## config.mk

```make
export PLATFORM = asap7
export DESIGN_NAME = wb_sram_ctrl
export DESIGN_NICKNAME = d
export VERILOG_FILES = /design/src/rtl/wb_sram_pkg.sv /design/src/rtl/wb_sram_ctrl.sv
export SDC_FILE = /design/constraint.sdc
export NUM_CORES = 1
export LEC_CHECK = 0
export ABC_AREA = 0
export BUFFER_PORTS_ARGS = -buffer_cell BUFx3_ASAP7_75t_R
export CELL_PAD_IN_SITES_DETAIL_PLACEMENT = 1
export CELL_PAD_IN_SITES_GLOBAL_PLACEMENT = 1
export CORE_MARGIN = 2
export CORE_UTILIZATION = 22
export CORNER = BC
export CTS_BUF_LIST = BUFx4_ASAP7_75t_R BUFx8_ASAP7_75t_R BUFx16f_ASAP7_75t_R
export DETAILED_ROUTE_END_ITERATION = 6
export PLACE_DENSITY_LB_ADDON = 0.1
export SLEW_MARGIN = 20
export SYNTH_ARGS = -nofsm -noshare
export SYNTH_HDL_FRONTEND = slang
export SYNTH_SLANG_ARGS = --single-unit
```

## constraint.sdc

```tcl
# times in ps, capacitances in fF
create_clock -name clk -period 130 [get_ports clk]
set_input_delay 13 -clock clk [delete_from_list [all_inputs] [get_ports clk]]
set_output_delay 13 -clock clk [all_outputs]
set_load 1 [all_outputs]
```

## src/rtl/wb_sram_pkg.sv

```systemverilog
// rtl/wb_sram_pkg.sv - shared types and helpers for the Wishbone SRAM controller
// Holds the FSM state enum and the bytewise merge used by read-modify-write.
package wb_sram_pkg;

  typedef enum logic {
    ST_IDLE = 1'b0,
    ST_RMW  = 1'b1
  } wb_sram_state_e;

  // Widest data path the merge helper supports; callers cast to/from DW.
  localparam int MAX_DW = 1024;

  function automatic logic [MAX_DW-1:0] byte_merge(
    input logic [MAX_DW-1:0]   old_word,
    input logic [MAX_DW-1:0]   new_word,
    input logic [MAX_DW/8-1:0] sel
  );
    logic [MAX_DW-1:0] res;
    for (int b = 0; b < MAX_DW/8; b++) begin
      res[b*8 +: 8] = sel[b] ? new_word[b*8 +: 8] : old_word[b*8 +: 8];
    end
    return res;
  endfunction

endpackage

```

## src/rtl/wb_sram_ctrl.sv

```systemverilog
// rtl/wb_sram_ctrl.sv - Wishbone B4 pipelined slave in front of a synchronous SRAM
// Zero-wait reads/writes; partial writes become a two-cycle read-modify-write when the SRAM lacks byte enables.
module wb_sram_ctrl
  import wb_sram_pkg::*;
#(
  parameter int AW      = 32,
  parameter int DW      = 32,
  parameter int DEPTH   = 4096,
  parameter int BYTE_EN = 1
) (
  input  logic                     clk,
  input  logic                     rst_n,
  input  logic                     wb_cyc,
  input  logic                     wb_stb,
  input  logic                     wb_we,
  input  logic [AW-1:0]            wb_adr,
  input  logic [DW/8-1:0]          wb_sel,
  input  logic [DW-1:0]            wb_dat_i,
  output logic [DW-1:0]            wb_dat_o,
  output logic                     wb_ack,
  output logic                     wb_err,
  output logic                     wb_stall,
  output logic                     mem_en,
  output logic                     mem_we,
  output logic [DW/8-1:0]          mem_be,
  output logic [$clog2(DEPTH)-1:0] mem_addr,
  output logic [DW-1:0]            mem_wdata,
  input  logic [DW-1:0]            mem_rdata
);

  localparam int SW    = DW / 8;
  localparam int ADDRW = $clog2(DEPTH);
  localparam int IDXW  = AW - 2;
  localparam int CW    = (AW > 34) ? AW : 34;

  wb_sram_state_e state_q, state_d;

  logic             ack_q, ack_d;
  logic             err_q, err_d;
  logic [ADDRW-1:0] addr_q, addr_d;
  logic [DW-1:0]    data_q, data_d;
  logic [SW-1:0]    sel_q, sel_d;

  logic [IDXW-1:0]  idx;
  logic             in_range;
  logic             accept;
  logic             unused_adr_lsb;

  assign idx            = wb_adr[AW-1:2];
  assign in_range       = (CW'(idx) < CW'(DEPTH));
  assign unused_adr_lsb = ^wb_adr[1:0];

  assign wb_stall = (state_q == ST_RMW);
  // Gating with rst_n keeps the SRAM quiet while reset is held, even mid-RMW.
  assign accept   = rst_n & wb_cyc & wb_stb & ~wb_stall;

  assign wb_ack   = ack_q & wb_cyc;
  assign wb_err   = err_q & wb_cyc;
  assign wb_dat_o = wb_ack ? mem_rdata : '0;

  always_ff @(posedge clk or negedge rst_n) begin
    if (!rst_n) begin
      state_q <= ST_IDLE;
    end else begin
      state_q <= state_d;
    end
  end

  always_ff @(posedge clk or negedge rst_n) begin
    if (!rst_n) begin
      ack_q  <= 1'b0;
      err_q  <= 1'b0;
      addr_q <= '0;
      data_q <= '0;
      sel_q  <= '0;
    end else begin
      ack_q  <= ack_d;
      err_q  <= err_d;
      addr_q <= addr_d;
      data_q <= data_d;
      sel_q  <= sel_d;
    end
  end

  always_comb begin
    state_d   = state_q;
    ack_d     = 1'b0;
    err_d     = 1'b0;
    addr_d    = addr_q;
    data_d    = data_q;
    sel_d     = sel_q;
    mem_en    = 1'b0;
    mem_we    = 1'b0;
    mem_be    = '0;
    mem_addr  = '0;
    mem_wdata = '0;

    case (state_q)
      ST_IDLE: begin
        if (accept) begin
          if (!in_range) begin
            err_d = 1'b1;
          end else if (!wb_we) begin
            mem_en   = 1'b1;
            mem_addr = idx[ADDRW-1:0];
            ack_d    = 1'b1;
          end else if (wb_sel == '0) begin
            ack_d = 1'b1;
          end else if ((BYTE_EN != 0) || (wb_sel == '1)) begin
            mem_en    = 1'b1;
            mem_we    = 1'b1;
            mem_be    = wb_sel;
            mem_addr  = idx[ADDRW-1:0];
            mem_wdata = wb_dat_i;
            ack_d     = 1'b1;
          end else begin
            // Partial write without byte enables: fetch the old word first.
            mem_en   = 1'b1;
            mem_addr = idx[ADDRW-1:0];
            addr_d   = idx[ADDRW-1:0];
            data_d   = wb_dat_i;
            sel_d    = wb_sel;
            state_d  = ST_RMW;
          end
        end
      end

      ST_RMW: begin
        state_d = ST_IDLE;
        if (rst_n && wb_cyc) begin
          mem_en    = 1'b1;
          mem_we    = 1'b1;
          mem_be    = '1;
          mem_addr  = addr_q;
          mem_wdata = DW'(byte_merge(MAX_DW'(mem_rdata), MAX_DW'(data_q), (MAX_DW/8)'(sel_q)));
          ack_d     = 1'b1;
        end
      end

      default: begin
        state_d = ST_IDLE;
      end
    endcase
  end

endmodule

```

==> summary.md, run 1 <==
| Metric | Value |
|---|---|
| First-pass GRT wire length | 1500 um |
| VDD IR max | 1.96 mV |
| Setup ws final | -26.5 ps |
| Distinct cells, synth | 24 |
| Final nets | 442 |
| Power density cells | 5710 nW/um^2 |
| Setup crit end kind | output port |
| Yosys warns | 1 |
| M3 wire len | 395 um |
| CORE AREA | 87.2 sq um |
| Post-layout minimum cycle time | 157 ps |
| Num ports | 190 |
| Clock buffer count from CTS | 3 |
| RSZ-0062 raised after global routing | true |
| Area delta synth->final | 99.2% |
| Status | finished with violations |
| Worst slew margin | 79.1% |
| Slew @ Worst Pin | 66.8 ps |
| Mapped Area | 20.3 sq um |
| CTS root buffer | BUFx4 |
| Required @ worst endpoint | 117 ps |
| Avg WL per Cell | 2.63 um |
| Port Buf Inserts | 186 |
| Initial Util | 23.2% |
| Largest fanout on the critical path | 15 |
| Depth of the CTS H-tree | 1 |
| Register area share after synthesis | 3.74% |
| Vias | 2507 |
| CP Launch Type | input pin |
| Antenna-violating nets left | 0 |
| Post-Place Setup Slack | -32.0 ps |
| Failing checks | negative setup slack |
| Worst Path Arrival | 144 ps |
| Vias in the first global route | 2526 |
| Max clock buf depth | 2 |
| Routed wl M4 | 186 um |
| Total power | 0.231 mW |
| Most common cell after layout, fill and taps aside | BUFx3 |
| Fin crit share | 120% |
| Post-Syn Area per Cell | 0.144 sq um |
| Total routed wirelength | 1060 um |
| Vias per inst | 6.22 |
| Antenna Cells | 0 |
| Die Area | 185 sq um |
| M2 wire length | 338 um |
| Register bit total from synthesis | 2 |
| Largest net degree at the start of global routing | 35 |
| Die height | 13.6 um |
| DRC | 0 |
| Max-slew violation total from the final report | 0 |
| Die W | 13.6 um |
| Clk sink count | 2 |
| DP HPWL | 917 um |
| Hold crit path type | input pin to asynchronous set/reset pin |
| Global route total overflow | 0 |
| Endpoints failing setup | 83 |
| Maximum clock frequency | 6390 MHz |
| Clock slew seen by the registers of the worst setup and hold paths | 7 ps |
| Initial DRC Count | 58 |
| Global Route Usage Sum | 6.53% |
| Type of the worst setup path | input pin to output port |
| Row count | 34 |
| Max-cap violation count | 0 |
| TritonRoute pass-1 iters | 2 |
| Share of layout cells above drive strength 1 | 78.2% |
| Cell count after synthesis | 141 |
| CTS tree | built |
| Most frequent cells in the layout | 188 x BUFx3, 33 x AND3x1, 29 x AND5x2 |
| Pleak | 28.5 nW |
| GPL Wtd Cong | 0.541 |
| Final Hold Violating Endpoints | 0 |
## final cells by class
class	count	area (sq um)
flip-flops and latches	2	0.758
inverters	8	0.379
fillers	605	46.9
well taps	68	1.98
tie cells	3	0.131
clock buffers	3	0.306
multi-input cells	102	16.3
repair buffers	217	20.5
## sequential cells by signal (all words and copies together), names as in the netlist
signal,cells
ack_q,1
err_q,1
## per-stage QoR
step	cells	setup TNS [ps]	area, sq um	util, %	hold WS (ps)
global route	403	-2399	40.3	46.2	8.38
finish	403	-2001	40.3	46.2	7.94
global placement	392	-1491	37.9	43.5	18.1
CTS	401	-2044	39.7	45.5	7.64
detailed placement	392	-1513	37.9	43.5	18.1
floorplan	142	-80.6	20.3	-	-3.90
## worst max path at each step
stage | end | from | cells after the start
2_1_floorplan | mem_wdata[10] | wb_adr[26] | 5
3_3_place_gp | mem_addr[8] | wb_adr[14] | 6
3_5_place_dp | mem_wdata[2] | wb_adr[26] | 6
4_1_cts | mem_wdata[29] | wb_adr[20] | 6
5_1_grt | mem_wdata[24] | wb_adr[20] | 6
6_report | mem_wdata[14] | wb_adr[27] | 6
## synthesized netlist by cell type
| cell type | count | area share (%) |
|---|---|---|
| AND2x2 | 2 | 0.86 |
| AND2x4 | 1 | 0.72 |
| AND3x1 | 33 | 14 |
| AND4x1 | 3 | 1.5 |
| AND5x1 | 17 | 9.8 |
| AND5x2 | 27 | 39 |
| BUFx12f | 4 | 5.2 |
| BUFx2 | 10 | 3.6 |
| BUFx3 | 4 | 1.7 |
| BUFx4f | 6 | 3.5 |
| BUFx6f | 3 | 2.2 |
| DFFASRHQNx1 | 2 | 3.7 |
| INVx1 | 8 | 1.7 |
| NAND3x1 | 1 | 0.79 |
| NOR2x1 | 2 | 0.86 |
| NOR2x2 | 1 | 0.72 |
| NOR3x1 | 4 | 3.2 |
| NOR3x2 | 1 | 1.4 |
| OA21x2 | 1 | 0.50 |
| OR2x2 | 2 | 0.86 |
| OR4x1 | 6 | 3.0 |
| OR4x2 | 1 | 0.58 |
| TIEHIx1 | 1 | 0.22 |
| TIELOx1 | 1 | 0.22 |
## cells by family (layout without fill, tap and decap cells)
| kind of cell | after synthesis | count (layout) | synth area share [%] |
|---|---|---|---|
| other cells | 2 | 3 | 0.432 |
| flops | 2 | 2 | 3.74 |
| buf+inv | 35 | 228 | 17.9 |
| compound gates | 1 | 1 | 0.504 |
| simple gates | 101 | 101 | 77.5 |
## critical path, stage by stage
cell    delay (ps)
BUFx6f           9
OR4x2           39
NOR2x2          14
BUFx6f          21
AND5x2          30
BUFx3           13
## report_power, final
group	switching, mW	internal [mW]
clock	0.0132	0.0544
combinational	0.0511	0.0974
sequential	0.000139	0.0142
## metal layers
layer	vias to the layer above	GRT usage (%)	part of all wire [%]
M5	0	4.27	13
M6	0	0	0
M3	231	10.8	37
M7	-	0	0
M4	114	5.96	18
M2	1200	11.7	32
M1	962	-	-
## repair_timing
action / 4_1_cts / 5_1_grt
endpoints found under the setup margin: 83 / 83
endpoints found under the hold margin: 2 / 0
hold buffers: 2 / 0
pin swaps: 22 / 18
resized for setup: 30 / 11
setup buffers: 0 / 1
cloned: 4 / 1
Note: power is estimated with default switching activity, not from simulation.
==> run 2, diff against run 1 <==
Settings changed: CORE_ASPECT_RATIO set to 1.75.
==> run 2 against run 1 <==
  * The run still ends with negative setup slack unresolved
  * Non-clock buffer count fell by 2
  * Setup slack worse by 2.4 ps
  * Utilization shrank 0.65 points
  * Critical endpoint is now mem_wdata[25]
  * Global-route usage rose by 0.25 points
  * Largest cell class unchanged
  * Hold slack about the same
  * Critical path depth unchanged
  * Maximum frequency is 1.5% lower
  * First-iteration DRC count fell by 14%
  * Final cell count grew 5.5%
  * Total power fell by 1.1%
  * Flip-flop and latch count unchanged
  * Combinational power is essentially flat
==> summary.md, run 2 (synthesized netlist as in run 1, its figures left out) <==
| Metric | Value |
|---|---|
| Clock slew seen by the registers of the worst setup and hold paths | 7 ps (about the same) |
| Max-cap violation count | 0 (unchanged) |
| Biggest regs | ack_q (1), err_q (1) |
| Status | finished with violations |
| Most frequent cells in the layout | 187 x BUFx3, 33 x AND3x1, 27 x AND5x2 |
| Slew @ Worst Pin | 64.5 ps (-2.28 ps) |
| Most used routing layer | M3 |
| Crit path from | wb_adr[29] |
| VDD IR max | 1.73 mV (-12%) |
| CTS root buffer | BUFx4 |
| Fin area | 40.7 sq um (+0.79%) |
| Max clock buf depth | 2 (unchanged) |
| CTS tree | built |
| Core Util, Final | 45.6% (-0.65 points) |
| Pleak | 28.5 nW (about the same) |
| Dpl cell area | 38.5 sq um (+1.5%) |
| Combinational power share | 64.2% (-0.3 points) |
| Row count | 46 (+35%) |
| Antenna Cells | 0 (unchanged) |
| FILL cells | 622 (+2.8%) |
| Share of layout cells above drive strength 1 | 77.5% (-0.73 points) |
| Vias per inst | 5.90 (-5.1%) |
| Failing checks | negative setup slack |
| Die W | 11.3 um (-17%) |
| Depth of the CTS H-tree | 1 (unchanged) |
| Total power | 0.228 mW (-1.1%) |
| Min Hold Slack | 7.93 ps (-0.00919 ps) |
| Worst Path Arrival | 146 ps (+2 ps) |
| Placed Cells | 414 (+5.6%) |
| GPL Wtd Cong | 0.543 (+0.39%) |
| Total routed wirelength | 1110 um (+5.2%) |
| Max-slew violation total from the final report | 0 (unchanged) |
| Largest fanout on the critical path | 20 (+5) |
| Post-Place Setup Slack | -31.5 ps (+0.541 ps) |
| Avg WL per Cell | 2.62 um (-0.25%) |
| Required @ worst endpoint | 117 ps (about the same) |
| Die height | 16.7 um (+23%) |
| Largest net degree at the start of global routing | 35 (unchanged) |
| DP HPWL | 973 um (+6.1%) |
| DRC | 0 (unchanged) |
| Initial DRC Count | 50 (-14%) |
| Die Area | 188 sq um (+1.6%) |
| Worst slew margin | 79.8% (+0.71 points) |
| Endpoints failing setup | 83 (unchanged) |
| Sw Ratio | 28.0% (about the same) |
| Final Non-Filler Cells | 425 (+5.5%) |
| Setup TNS | -2072 ps (-70.9 ps) |
| Final nets | 440 (-0.45%) |
| Vias in the first global route | 2598 (+2.9%) |
| M3 usage | 12.9% (+2.1 points) |
| Type of the worst setup path | input pin to output port |
| Global route total overflow | 0 (unchanged) |
| Vias | 2509 (+0.080%) |
| P_int | 0.164 mW (-1.1%) |
| Post-layout minimum cycle time | 159 ps (+2.41 ps) |
| Setup ws final | -28.9 ps (-2.41 ps) |
| Fin crit share | 122% (+1.9 points) |
| Antenna-violating nets left | 0 (unchanged) |
| Flop pwr share | 6.3% (about the same) |
| First-pass GRT wire length | 1580 um (+4.9%) |
| Port Buf Inserts | 186 (unchanged) |
| M4 Track Usage GR | 5.71% (-0.25 points) |
| Most common cell after layout, fill and taps aside | BUFx3 |
| Power density cells | 5610 nW/um^2 (-1.9%) |
| Share of total power in the clock network | 29.5% (+0.2 points) |
| Num ports | 190 (unchanged) |
| RSZ-0062 raised after global routing | true |
| Reported net switching power | 0.0638 mW (-1.1%) |
| M2 usage | 9.93% (-1.8 points) |
| Global Route Usage Sum | 6.78% (+0.25 points) |
| TritonRoute pass-1 iters | 3 (+1) |
| Final Hold Violating Endpoints | 0 (unchanged) |
| Clock buffer count from CTS | 3 (unchanged) |
| Initial Util | 22.7% (-0.51 points) |
| Maximum clock frequency | 6290 MHz (-1.5%) |
| Clk sink count | 2 (unchanged) |
| Setup crit end kind | output port |
| Area delta synth->final | 101% |
| CP Launch Type | input pin |
| CORE AREA | 89.2 sq um (+2.2%) |
| Post-CTS Repair Setup Buffers | 0 (unchanged) |
| Hold crit path type | input pin to asynchronous set/reset pin |
[run 2: cell count changes in the layout (fill, tap and decap cells not counted)]
| cell | delta |
|---|---|
| AND5x1 | +2 |
| AND5x2 | -2 |
| BUFx12f | +2 |
| BUFx3 | -1 |
| BUFx4f | +1 |
| BUFx6f | -4 |
[run 2: critical path, cell delays in order]
cell and delay, ps:
BUFx3 10, OR4x1 36, NOR3x2 19, BUFx12f 19, AND5x2 27, BUFx3 13
[run 2: timing repair]
item,in CTS,in global routing
gates resized for setup,25,12
gates cloned,5,1
hold buffers,2,0
endpoints found under the setup margin,83,83
pin swaps,27,12
hold endpoints to repair,2,0
[run 2: power groups by stage]
stage | Combinational (mW) | Sequential (mW) | Clock, mW
finish | 0.146 | 0.0143 | 0.0673
global route | 0.152 | 0.0143 | 0.0689
CTS | 0.145 | 0.0143 | 0.0676
detailed placement | 0.141 | 0.0145 | 0
global placement | 0.139 | 0.0145 | 0
floorplan | 0.0381 | 0.0145 | 0
[run 2: per-layer routing]
metal / up-vias / routed length, um
M7: - / 0
M6: 0 / 0
M5: 0 / 150
M4: 112 / 190
M3: 251 / 482
M2: 1188 / 289
M1: 958 / -
[run 2: final timing paths]
path	endpoint	slack, ps	cells past startpoint
max	mem_wdata[25]	-29	6
min	ack_q	8	4
max in group asynchronous	err_q	110	4
min in group clk	err_q	10	3
[run 2: layout make-up]
cell class,instances,area [sq um],area share [%]
repair buffers,215,20.5,50.3
multi-input cells,102,15.9,39.2
tie cells,3,0.131,0.323
well taps,92,2.68,6.60
inverters,8,0.379,0.932
flip-flops and latches,2,0.758,1.86
clock buffers,3,0.306,0.753
==> run 3, diff against run 2 <==
Settings changed: CTS_CLUSTER_SIZE set to 14, PLACE_DENSITY set to 0.86, PLACE_DENSITY_LB_ADDON 0.1 to not set.
==> run 3 against run 2 <==
  * The flow still finishes with violations (negative setup slack)
  * Critical endpoint is now mem_wdata[31]
  * Critical path type unchanged
  * Largest cell class unchanged
  * Wire length decreased by 0.36%
  * Hold slack improved by 0.53 ps
  * Setup slack got worse by 0.46 ps
==> summary.md, run 3 (synthesized netlist as in run 1, its figures left out) <==
| Metric | Value |
|---|---|
| Depth of the CTS H-tree | 1 (unchanged) |
| Antenna-violating nets left | 0 (unchanged) |
| Max-slew violation total from the final report | 0 (unchanged) |
| Port Buf Inserts | 186 (unchanged) |
| Core Util, Final | 47.4% (+1.8 points) |
| Most frequent cells in the layout | 191 x BUFx3, 33 x AND3x1, 32 x AND5x2 |
| Largest fanout on the critical path | 11 (-45%) |
| Status | finished with violations |
| Routed wl M4 | 201 um (+5.8%) |
| M2 wire length | 297 um (+2.8%) |
| Setup ws final | -29.4 ps (-0.462 ps) |
| Final Hold Violating Endpoints | 0 (unchanged) |
| Dpl cell area | 38.7 sq um (+0.53%) |
| Power density cells | 5520 nW/um^2 (-1.6%) |
| Post-layout minimum cycle time | 159 ps (+0.462 ps) |
| Fin area | 42.3 sq um (+4.0%) |
| Share of layout cells above drive strength 1 | 79.5% (+2.0 points) |
| Area delta synth->final | 109% |
| M2 usage | 9.49% (-0.44 points) |
| VDD IR max | 1.77 mV (+2.6%) |
| CORE AREA | 89.2 sq um (unchanged) |
| Clk sink count | 2 (unchanged) |
| Row count | 46 (unchanged) |
| Required @ worst endpoint | 117 ps (about the same) |
| Initial DRC Count | 60 (+20%) |
| Worst slew margin | 78.8% (-1.0 points) |
| M3 usage | 12.6% (-0.25 points) |
| GPL Wtd Cong | 0.582 (+7.2%) |
| Global Route Usage Sum | 6.77% (-0.012 points) |
| Fin crit share | 123% (+0.36 points) |
| Most common cell after layout, fill and taps aside | BUFx3 |
| DRC | 0 (unchanged) |
| Global route total overflow | 0 (unchanged) |
| CTS tree | built |
| Clock buffer count from CTS | 3 (unchanged) |
| Vias | 2501 (-0.32%) |
| M4 Track Usage GR | 6.38% (+0.67 points) |
| Num ports | 190 (unchanged) |
| TritonRoute pass-1 iters | 3 (unchanged) |
| Most used routing layer | M3 |
| Clock slew seen by the registers of the worst setup and hold paths | 7 ps (about the same) |
| Setup crit end kind | output port |
| CP endpoint | mem_wdata[31] |
| Vias in the first global route | 2656 (+2.2%) |
| M3 wire len | 457 um (-5.2%) |
| First-pass GRT wire length | 1580 um (+0.25%) |
| Vias per inst | 5.78 (-2.2%) |
| Total power | 0.233 mW (+2.3%) |
| Failing checks | negative setup slack |
| RSZ-0062 raised after global routing | true |
| Pleak | 29.6 nW (+4.0%) |
| Endpoints failing setup | 83 (unchanged) |
| Type of the worst setup path | input pin to output port |
| Maximum clock frequency | 6270 MHz (-0.29%) |
| Max-cap violation count | 0 (unchanged) |
| Antenna Cells | 0 (unchanged) |
| Final nets | 448 (+1.8%) |
| Hold crit path type | input pin to asynchronous set/reset pin |
| Slew @ Worst Pin | 67.8 ps (+3.30 ps) |
| CP Launch Type | input pin |
| Die W | 11.3 um (unchanged) |
| CTS root buffer | BUFx4 |
| Initial Util | 22.7% (unchanged) |
| Die height | 16.7 um (unchanged) |
| Crit path from | wb_adr[27] |
| Die Area | 188 sq um (unchanged) |
| Biggest regs | ack_q (1), err_q (1) |
| Max clock buf depth | 2 (unchanged) |
| Avg WL per Cell | 2.56 um (-2.2%) |
| Worst Path Arrival | 146 ps (about the same) |
| DP HPWL | 962 um (-1.1%) |
| Largest net degree at the start of global routing | 34 (-2.9%) |
| Total routed wirelength | 1110 um (-0.36%) |
[run 3: cell count changes in the layout (fill, tap and decap cells not counted), sizes merged]
cell	delta
BUF	+8
[run 3: final cells by class]
class | instances | area, sq um
Clock buffer | 3 | 0.306
Fill cell | 604 | 46.9
Multi-Input combinational cell | 102 | 16.8
Tie cell | 3 | 0.131
Sequential cell | 2 | 0.758
Inverter | 8 | 0.379
Timing Repair Buffer | 223 | 21.2
Tap cell | 92 | 2.68
[run 3: per-layer routing]
layer  vias to the layer above  part of all wire [%]
M7                           -                     0
M6                           0                     0
M5                           0                    14
M4                         103                    18
M3                         235                    41
M2                        1189                    27
M1                         974                     -
[run 3: power by group]
| part | internal (mW) | total, mW | switching [mW] |
|---|---|---|---|
| sequential | 0.0142 | 0.0143 | 0.000129 |
| clock | 0.0544 | 0.0667 | 0.0123 |
| combinational | 0.0997 | 0.152 | 0.0527 |
[run 3: what timing repair did]
action,in CTS,in global routing
endpoints found under the setup margin,83,83
setup buffers,1,3
gates cloned,5,2
hold buffers,2,0
pin swaps,28,8
gates resized for setup,42,11
hold endpoints to repair,2,0
[run 3: worst min-delay path by stage]
| stage | from | to | slack, ps | cells after the start |
|---|---|---|---|---|
| floorplan | rst_n | ack_q | -4 | 0 |
| global placement | rst_n | err_q | 18 | 2 |
| detailed placement | rst_n | err_q | 18 | 2 |
| CTS | rst_n | ack_q | 8 | 4 |
| global route | rst_n | ack_q | 9 | 4 |
| finish | rst_n | err_q | 8 | 4 |
[run 3: worst max-delay path, cell delays in order]
cell and delay, ps:
BUFx6f 9, OR4x2 38, NOR2x2 18, BUFx6f 21, AND5x1 31, BUFx3 14
[run 3: per-stage QoR]
step / setup TNS [ps] / hold slack, ps / std cells / worst slack, ps
after global placement: -1336 / 17.5 / 417 / -29.6
after CTS: -2036 / 7.82 / 428 / -28.2
after floorplan: -80.6 / -3.90 / 142 / -3.29
final: -2069 / 8.47 / 433 / -29.4
after detailed placement: -1388 / 17.9 / 417 / -30.5
after global routing: -2407 / 8.62 / 433 / -33.3
